`config.mk`:
```
export PLATFORM = asap7
export DESIGN_NAME = ascon_dec_core
export DESIGN_NICKNAME = d
export VERILOG_FILES = /design/src/rtl/ascon_pack.sv /design/src/rtl/ascon_round.sv /design/src/rtl/ascon_dec_core.sv
export SDC_FILE = /design/constraint.sdc
export NUM_CORES = 2
export LEC_CHECK = 0
export ABC_AREA = 0
export BUFFER_PORTS_ARGS = -buffer_cell BUFx3_ASAP7_75t_R
export CAP_MARGIN = 20
export CORE_ASPECT_RATIO = 0.7
export CORE_MARGIN = 3
export CORE_UTILIZATION = 44
export CORNER = BC
export CTS_CLUSTER_DIAMETER = 25
export CTS_CLUSTER_SIZE = 40
export DETAILED_ROUTE_END_ITERATION = 10
export PLACE_DENSITY = 0.66
export SLEW_MARGIN = 40
export SYNTH_ARGS = -nofsm -noshare
export SYNTH_HDL_FRONTEND = slang
export SYNTH_SLANG_ARGS = --single-unit
export TNS_END_PERCENT = 5
```
`constraint.sdc`:
```
# times in ps, capacitances in fF
create_clock -name clk -period 340 [get_ports clk]
set_input_delay 17 -clock clk [delete_from_list [all_inputs] [get_ports clk]]
set_output_delay 17 -clock clk [all_outputs]
set_load 3 [all_outputs]
```
`src/rtl/ascon_pack.sv`:
```
// Shared Ascon-128 constants, state type and round helpers.
package ascon_pack;

    typedef logic [63:0] u64_t;

    typedef struct packed {
        u64_t x0;
        u64_t x1;
        u64_t x2;
        u64_t x3;
        u64_t x4;
    } ascon_state_t;

    localparam int   STATE_W       = 320;
    localparam int   ROUND_WIDTH   = 4;
    localparam int   PA_ROUNDS     = 12;
    localparam int   PB_ROUNDS     = 6;
    localparam u64_t ASCON128_IV   = 64'h8040_0c06_0000_0000;
    localparam u64_t PAD_CONST     = 64'h8000_0000_0000_0000;
    localparam u64_t DOM_SEP_CONST = 64'h0000_0000_0000_0001;

    function automatic logic [7:0] RndConst(input logic [ROUND_WIDTH-1:0] r);
        return {4'hf - r, r};
    endfunction

    // Bitsliced 5-bit S-box; v = {x0,x1,x2,x3,x4} of one column.
    function automatic logic [4:0] Sbox(input logic [4:0] v);
        logic a0, a1, a2, a3, a4;
        logic b0, b1, b2, b3, b4;
        a0 = v[4] ^ v[0];
        a1 = v[3];
        a2 = v[2] ^ v[3];
        a3 = v[1];
        a4 = v[0] ^ v[1];
        b0 = a0 ^ (~a1 & a2);
        b1 = a1 ^ (~a2 & a3);
        b2 = a2 ^ (~a3 & a4);
        b3 = a3 ^ (~a4 & a0);
        b4 = a4 ^ (~a0 & a1);
        return {b0 ^ b4, b1 ^ b0, ~b2, b3 ^ b2, b4};
    endfunction

    function automatic u64_t Ror(input u64_t v, input int n);
        return (v >> n) | (v << (64 - n));
    endfunction

endpackage

```
`src/rtl/ascon_round.sv`:
```
// One combinational Ascon permutation round: constant add, S-box layer, linear layer.
module ascon_round
    import ascon_pack::*;
(
    input  logic [STATE_W-1:0]     i_state,
    input  logic [ROUND_WIDTH-1:0] i_rnd,
    output logic [STATE_W-1:0]     o_state
);

    ascon_state_t w_in;
    u64_t         w_c2;
    u64_t         w_s0, w_s1, w_s2, w_s3, w_s4;

    assign w_in = i_state;
    assign w_c2 = w_in.x2 ^ {56'd0, RndConst(i_rnd)};

    for (genvar b = 0; b < 64; b++) begin : g_sbox
        assign {w_s0[b], w_s1[b], w_s2[b], w_s3[b], w_s4[b]} =
            Sbox({w_in.x0[b], w_in.x1[b], w_c2[b], w_in.x3[b], w_in.x4[b]});
    end

    assign o_state = {w_s0 ^ Ror(w_s0, 19) ^ Ror(w_s0, 28),
                      w_s1 ^ Ror(w_s1, 61) ^ Ror(w_s1, 39),
                      w_s2 ^ Ror(w_s2,  1) ^ Ror(w_s2,  6),
                      w_s3 ^ Ror(w_s3, 10) ^ Ror(w_s3, 17),
                      w_s4 ^ Ror(w_s4,  7) ^ Ror(w_s4, 41)};

endmodule

```
`src/rtl/ascon_dec_core.sv`:
```
// Iterative Ascon-128 decryption, one round per clock, whole 8-byte blocks only.
// Define IMT_ASCON_DEC_TAG_OUT_EN to expose the computed tag on tag_o during CMP.
module ascon_dec_core
    import ascon_pack::*;
(
    input  logic         clk,
    input  logic         rst_n,
    input  logic         start_i,
    input  logic         has_ad_i,
    input  logic         has_ct_i,
    input  logic [127:0] key_i,
    input  logic [127:0] nonce_i,
    input  logic [127:0] tag_i,
    input  logic         in_valid_i,
    output logic         in_ready_o,
    input  logic [63:0]  in_data_i,
    input  logic         in_last_i,
    output logic         pt_valid_o,
    output logic [63:0]  pt_o,
    output logic         busy_o,
    output logic         done_o,
    output logic         tag_ok_o
`ifdef IMT_ASCON_DEC_TAG_OUT_EN
    ,
    output logic [127:0] tag_o
`endif
);

    typedef enum logic [3:0] {
        S_IDLE, S_INIT, S_AD_WAIT, S_AD_PERM, S_AD_PAD,
        S_CT_WAIT, S_CT_PERM, S_FINAL, S_CMP
    } state_t;

    localparam logic [ROUND_WIDTH-1:0] RND_PA   = '0;
    localparam logic [ROUND_WIDTH-1:0] RND_PB   = ROUND_WIDTH'(PA_ROUNDS - PB_ROUNDS);
    localparam logic [ROUND_WIDTH-1:0] RND_LAST = ROUND_WIDTH'(PA_ROUNDS - 1);

    state_t                 r_state, w_nstate;
    logic [ROUND_WIDTH-1:0] r_rnd, w_rnd, w_rnd_nxt;
    ascon_state_t           r_x, w_rin, w_rout, w_post;
    logic [127:0]           r_key, r_tag;
    logic [63:0]            r_pt;
    logic                   r_has_ad, r_has_ct, r_last, r_pt_vld, r_tag_ok;
    logic                   w_hs, w_run, w_last_rnd, w_match;

    assign in_ready_o = (r_state == S_AD_WAIT) || (r_state == S_CT_WAIT);
    assign w_hs       = in_ready_o && in_valid_i;
    // A WAIT handshake executes the first pb round in the same cycle.
    assign w_rnd      = in_ready_o ? RND_PB : r_rnd;
    assign w_last_rnd = (w_rnd == RND_LAST);
    assign w_match    = ~|({r_x.x3, r_x.x4} ^ r_tag);

    ascon_round u_round (
        .i_state (w_rin),
        .i_rnd   (w_rnd),
        .o_state (w_rout)
    );

    always_comb begin : p_next
        w_nstate  = r_state;
        w_run     = 1'b0;
        w_rin     = r_x;
        w_rnd_nxt = r_rnd;
        case (r_state)
            S_IDLE: if (start_i) w_nstate = S_INIT;
            S_INIT: begin
                w_run = 1'b1;
                if (w_last_rnd)
                    w_nstate = r_has_ad ? S_AD_WAIT : (r_has_ct ? S_CT_WAIT : S_FINAL);
            end
            S_AD_WAIT: if (w_hs) begin
                w_run    = 1'b1;
                w_rin.x0 = r_x.x0 ^ in_data_i;
                w_nstate = S_AD_PERM;
            end
            S_AD_PERM: begin
                w_run = 1'b1;
                if (w_last_rnd) w_nstate = r_last ? S_AD_PAD : S_AD_WAIT;
            end
            S_AD_PAD: begin
                w_run = 1'b1;
                if (w_rnd == RND_PB) w_rin.x0 = r_x.x0 ^ PAD_CONST;
                if (w_last_rnd) w_nstate = r_has_ct ? S_CT_WAIT : S_FINAL;
            end
            S_CT_WAIT: if (w_hs) begin
                w_run    = 1'b1;
                w_rin.x0 = in_data_i;
                w_nstate = S_CT_PERM;
            end
            S_CT_PERM: begin
                w_run = 1'b1;
                if (w_last_rnd) w_nstate = r_last ? S_FINAL : S_CT_WAIT;
            end
            S_FINAL: begin
                w_run = 1'b1;
                if (w_rnd == RND_PA) begin
                    w_rin.x0 = r_x.x0 ^ PAD_CONST;
                    w_rin.x1 = r_x.x1 ^ r_key[127:64];
                    w_rin.x2 = r_x.x2 ^ r_key[63:0];
                end
                if (w_last_rnd) w_nstate = S_CMP;
            end
            S_CMP:   w_nstate = S_IDLE;
            default: w_nstate = S_IDLE;
        endcase

        if (r_state == S_IDLE)
            w_rnd_nxt = RND_PA;
        else if (w_run) begin
            if (!w_last_rnd)               w_rnd_nxt = w_rnd + ROUND_WIDTH'(1);
            else if (w_nstate == S_FINAL)  w_rnd_nxt = RND_PA;
            else                           w_rnd_nxt = RND_PB;
        end
    end

    always_comb begin : p_post
        w_post = w_rout;
        if (w_last_rnd) begin
            case (r_state)
                S_INIT: begin
                    w_post.x3 = w_rout.x3 ^ r_key[127:64];
                    w_post.x4 = w_rout.x4 ^ r_key[63:0] ^ (r_has_ad ? 64'd0 : DOM_SEP_CONST);
                end
                S_AD_PAD: w_post.x4 = w_rout.x4 ^ DOM_SEP_CONST;
                S_FINAL: begin
                    w_post.x3 = w_rout.x3 ^ r_key[127:64];
                    w_post.x4 = w_rout.x4 ^ r_key[63:0];
                end
                default: ;
            endcase
        end
    end

    always_ff @(posedge clk or negedge rst_n) begin
        if (!rst_n) r_state <= S_IDLE;
        else        r_state <= w_nstate;
    end

    always_ff @(posedge clk or negedge rst_n) begin
        if (!rst_n) begin
            r_rnd    <= '0;
            r_x      <= '0;
            r_key    <= '0;
            r_tag    <= '0;
            r_has_ad <= 1'b0;
            r_has_ct <= 1'b0;
            r_last   <= 1'b0;
            r_pt     <= '0;
            r_pt_vld <= 1'b0;
            r_tag_ok <= 1'b0;
        end else begin
            r_rnd    <= w_rnd_nxt;
            r_pt_vld <= 1'b0;
            if (w_run) r_x <= w_post;
            if (r_state == S_IDLE && start_i) begin
                r_x      <= {ASCON128_IV, key_i, nonce_i};
                r_key    <= key_i;
                r_tag    <= tag_i;
                r_has_ad <= has_ad_i;
                r_has_ct <= has_ct_i;
                r_tag_ok <= 1'b0;
            end
            if (w_hs) r_last <= in_last_i;
            if (r_state == S_CT_WAIT && w_hs) begin
                r_pt     <= r_x.x0 ^ in_data_i;
                r_pt_vld <= 1'b1;
            end
            if (r_state == S_CMP) r_tag_ok <= w_match;
        end
    end

    assign busy_o     = (r_state != S_IDLE);
    assign done_o     = (r_state == S_CMP);
    assign tag_ok_o   = done_o ? w_match : r_tag_ok;
    assign pt_o       = r_pt;
    assign pt_valid_o = r_pt_vld;

`ifdef IMT_ASCON_DEC_TAG_OUT_EN
    assign tag_o = done_o ? {r_x.x3, r_x.x4} : 128'd0;
`endif

endmodule

```
==> flow_summary.json <==
{
  "status": "complete, but fails checks",
  "violations": "hold timing, setup timing",
  "rsz0062_at_grt": "true",
  "diodes": 0,
  "synth_comb_area_leader": "XOR/XNOR gates",
  "cts_inserted_buffers": 20,
  "reg2reg_slack_ps": -57,
  "worstPathCellList": "XOR2x2 -> OR4x1 -> OR5x1 -> OR4x1 -> OR4x1 -> OR5x1 -> OAI21x1 -> BUFx3",
  "grt_max_degree": 57,
  "relSlewSlack": 0.537,
  "route.detailed.drc": 0,
  "fill_cells": 9208,
  "cts-root-buf": "BUFx16f",
  "dieArea_sq_um": 2480,
  "initial_core_util": 0.445,
  "m3_length_mm": 15.6,
  "die_w_um": 58.2,
  "grt_overflow": 0,
  "synthXorXnorAreaFrac": 0.339,
  "synth_area_leader_cell": "DFFASRHQNx1",
  "drive_gt1_frac": 0.585,
  "hold_viol": 30,
  "whs_ps": -9.16,
  "clk_pin_slew_ps": 77,
  "worstSetupStartpointType": "flop",
  "crit_slowest_cell": "DFFASRHQNx1",
  "hold_start": "tag_i[116]",
  "r2r_start": "r_state[0]$_DFF_PN0_",
  "ys_warn_count": 1,
  "io-pin-count": 524,
  "portBuffers": 523,
  "syn_avg_cell_area_sq_um": 0.144,
  "grt_pass1_wl_mm": 47.8,
  "fin_area_sq_um": 1130,
  "first_pass_iters": 7,
  "setup.worst_path.start": "r_x[68]$_DFFE_PN0P_",
  "min_to": "r_tag[116]$_DFFE_PN0P_",
  "route.m4.wl_mm": 8.70,
  "cp.arrival_ps": 393,
  "routed_wl_mm": 37.3,
  "hold_path.class": "input pin to flop",
  "holdPathStages": 6,
  "syn_area_sq_um": 840,
  "cts_tree": "done",
  "drv_slew": 0,
  "num-nets-final": 9851,
  "yosysSeqAreaShare": 0.295,
  "clkSinkCount": 653,
  "yosys.area_share.adder": 0,
  "cts_buffer_depth": 3,
  "endpoint_kind": "output pin",
  "dpl.hpwl_mm": 29.3,
  "crit_buf_inv": 1,
  "timing.final.ws_setup_ps": -69.8,
  "place_congestion": 0.713,
  "routedWlPerCell_um": 3.81,
  "worstMarginPinSlew_ps": 148,
  "synth.distinct_cells": 43,
  "ys_seq_elements": 653,
  "wl_m2_mm": 10.6,
  "max_stage_delay_ps": 67,
  "clock_skew_ps": 27.2,
  "crit_type": "flop to output pin",
  "placed_area_sq_um": 961,
  "num_rows": 134,
  "ctsHtreeMaxLevel": 1,
  "synth_area_leaders": "DFFASRHQNx1 29%, XNOR2x2 24%, XOR2x2 6.0%, AO21x1 5.8%, NOR2x1 5.4%",
  "fmax_ghz": 2.44,
  "die_h_um": 42.6,
  "cp_max_fo": 2,
  "grtUsageTotal": 0.167,
  "synth-compound-area-share": 0.150,
  "r2r_cells": 14,
  "grt_pass1_vias": 63700,
  "drt_iter0_drc": 2249,
  "worstPathRequired_ps": 323,
  "syn_to_final_growth_pct": 34.7,
  "synth_simple_gate_area_frac": 0.165,
  "critPathTopFamily": "simple AND/OR/NAND/NOR gates",
  "synth_top_cell_area_share": 0.295,
  "post-route-min-period_ps": 410,
  "vias": 78500,
  "core_area_sq_um": 1890,
  "fin_crit_sh": 1.21,
  "ant_nets": 0,
  "clk_latency_ps": 95,
  "cp_common_cell": "OR4x1",
  "worstReg2RegEnd": "r_x[236]$_DFFE_PN0P_",
  "via_per_inst": 8.01,
  "drv_cap": 0,
  "setup_viol": 313,
  "syn_inst": 5854
}
==> per-stage QoR <==
step                      worst slack, ps  instances  TNS, ps  utilization
after global routing                -67.5       9800    -9879        0.600
after CTS                           -41.9       9315    -5766        0.578
after global placement              -34.3       7688    -4413        0.509
after floorplan                      2.72       6506        0            -
after detailed placement            -35.7       7688    -4809        0.509
final                               -69.8       9800   -10408        0.600
==> synthesized netlist by cell type <==
master and count:
AO21x1 553, OR4x1 38, BUFx4f 4, AOI22x1 5, AND4x2 1, XOR2x1 14, INVx2 2, OA31x2 5
XNOR2x2 1271, AND5x2 2, AO22x1 46, AO221x1 239, XNOR2x1 160, XOR2x2 314, OR5x1 38, AND4x1 12
AO32x1 6, AND3x1 182, OR3x1 116, AND5x1 67, BUFx2 305, AND2x2 315, OA21x2 148, OAI22x1 23
AOI21x1 15, DFFASRHQNx1 653, BUFx6f 5, AO222x2 1, NOR3x1 2, NAND3x1 7, AO211x2 2, NAND2x1 118
AND2x4 1, NOR2x1 514, OAI21x1 90, BUFx3 20, INVx1 430, AOI221x1 2, AO31x2 3, OR2x2 112
TIEHIx1 1, OA22x2 1, OA211x2 11
==> metal layers <==
metal,global-route usage,part of all wire
M7,0.000626,0.00040
M4,0.131,0.23
M2,0.344,0.28
M6,0.0103,0.0081
M3,0.293,0.42
M5,0.0533,0.056
==> tightest hold or removal path, stage by stage <==
cell and delay [ps]:
BUFx2 11, BUFx2 14, BUFx3 12, BUFx2 12
AO21x1 14, BUFx2 12
==> state kept, by name (all words and copies together), names as in the netlist <==
register,count
pt_o,64
pt_valid_o,1
r_state,4
r_rnd,4
r_key,128
r_has_ad,1
r_has_ct,1
r_tag,128
r_x,320
r_last,1
r_tag_ok,1
==> worst max path at each step <==
stage | end | cells past startpoint
global route | tag_ok_o | 8
CTS | tag_ok_o | 10
floorplan | r_x[0]$_DFFE_PN0P_ | 11
global placement | r_x[211]$_DFFE_PN0P_ | 12
finish | tag_ok_o | 8
detailed placement | r_x[211]$_DFFE_PN0P_ | 12
==> layout make-up <==
cell class / instances / area, sq um / share of cell area
Multi-Input combinational cell: 4435 / 552 / 0.488
Tie cell: 653 / 28.6 / 0.0252
Clock inverter: 1 / 0.554 / 0.000489
Inverter: 432 / 19.0 / 0.0168
Tap cell: 404 / 11.8 / 0.0104
Sequential cell: 653 / 248 / 0.219
Timing Repair Buffer: 3201 / 263 / 0.233
Clock buffer: 21 / 8.84 / 0.00781
==> cells in the final DEF, fill, tap and decap left out, drive strengths merged <==
cell       Yosys  routed
AO211          2       2
OA21         148     148
AND4          13      13
XOR2         328     328
AO21         553     553
TIEHI          1     653
AOI21         15      15
AO221        239     239
XNOR2       1431    1431
OR3          116     117
NAND2        118     118
AO222          1       1
NOR2         514     514
OA31           5       5
BUF          334    3222
OA22           1       1
AND5          69      69
AO22          46      46
OAI21         90      90
AO31           3       3
NOR3           2       2
OA211         11      11
OAI22         23      23
OR4           38      38
OR5           38      38
DFFASRHQN    653     653
AO32           6       6
NAND3          7       7
OR2          112     112
AOI22          5       5
AND3         182     182
INV          432     432
AOI221         2       2
CKINVDC        0       1
AND2         316     316
==> kinds of logic after synthesis <==
| logic type | Yosys count |
|---|---|
| xor+xnor | 1759 |
| simple gates | 1525 |
| compound gates | 1150 |
| buf+inv | 766 |
| flops | 653 |
| other cells | 1 |
==> repair_timing <==
| item | in CTS | in global routing |
|---|---|---|
| setup buffers | 46 | 28 |
| pin swaps | 101 | 182 |
| hold buffers | 1555 | 450 |
| hold endpoints to repair | 688 | 226 |
| cloned | 4 | 5 |
| resized for setup | 100 | 84 |
| endpoints found under the setup margin | 308 | 313 |
Power is not shown: default switching activity piles up to over one toggle a cycle in this logic, so the estimate is an artifact.
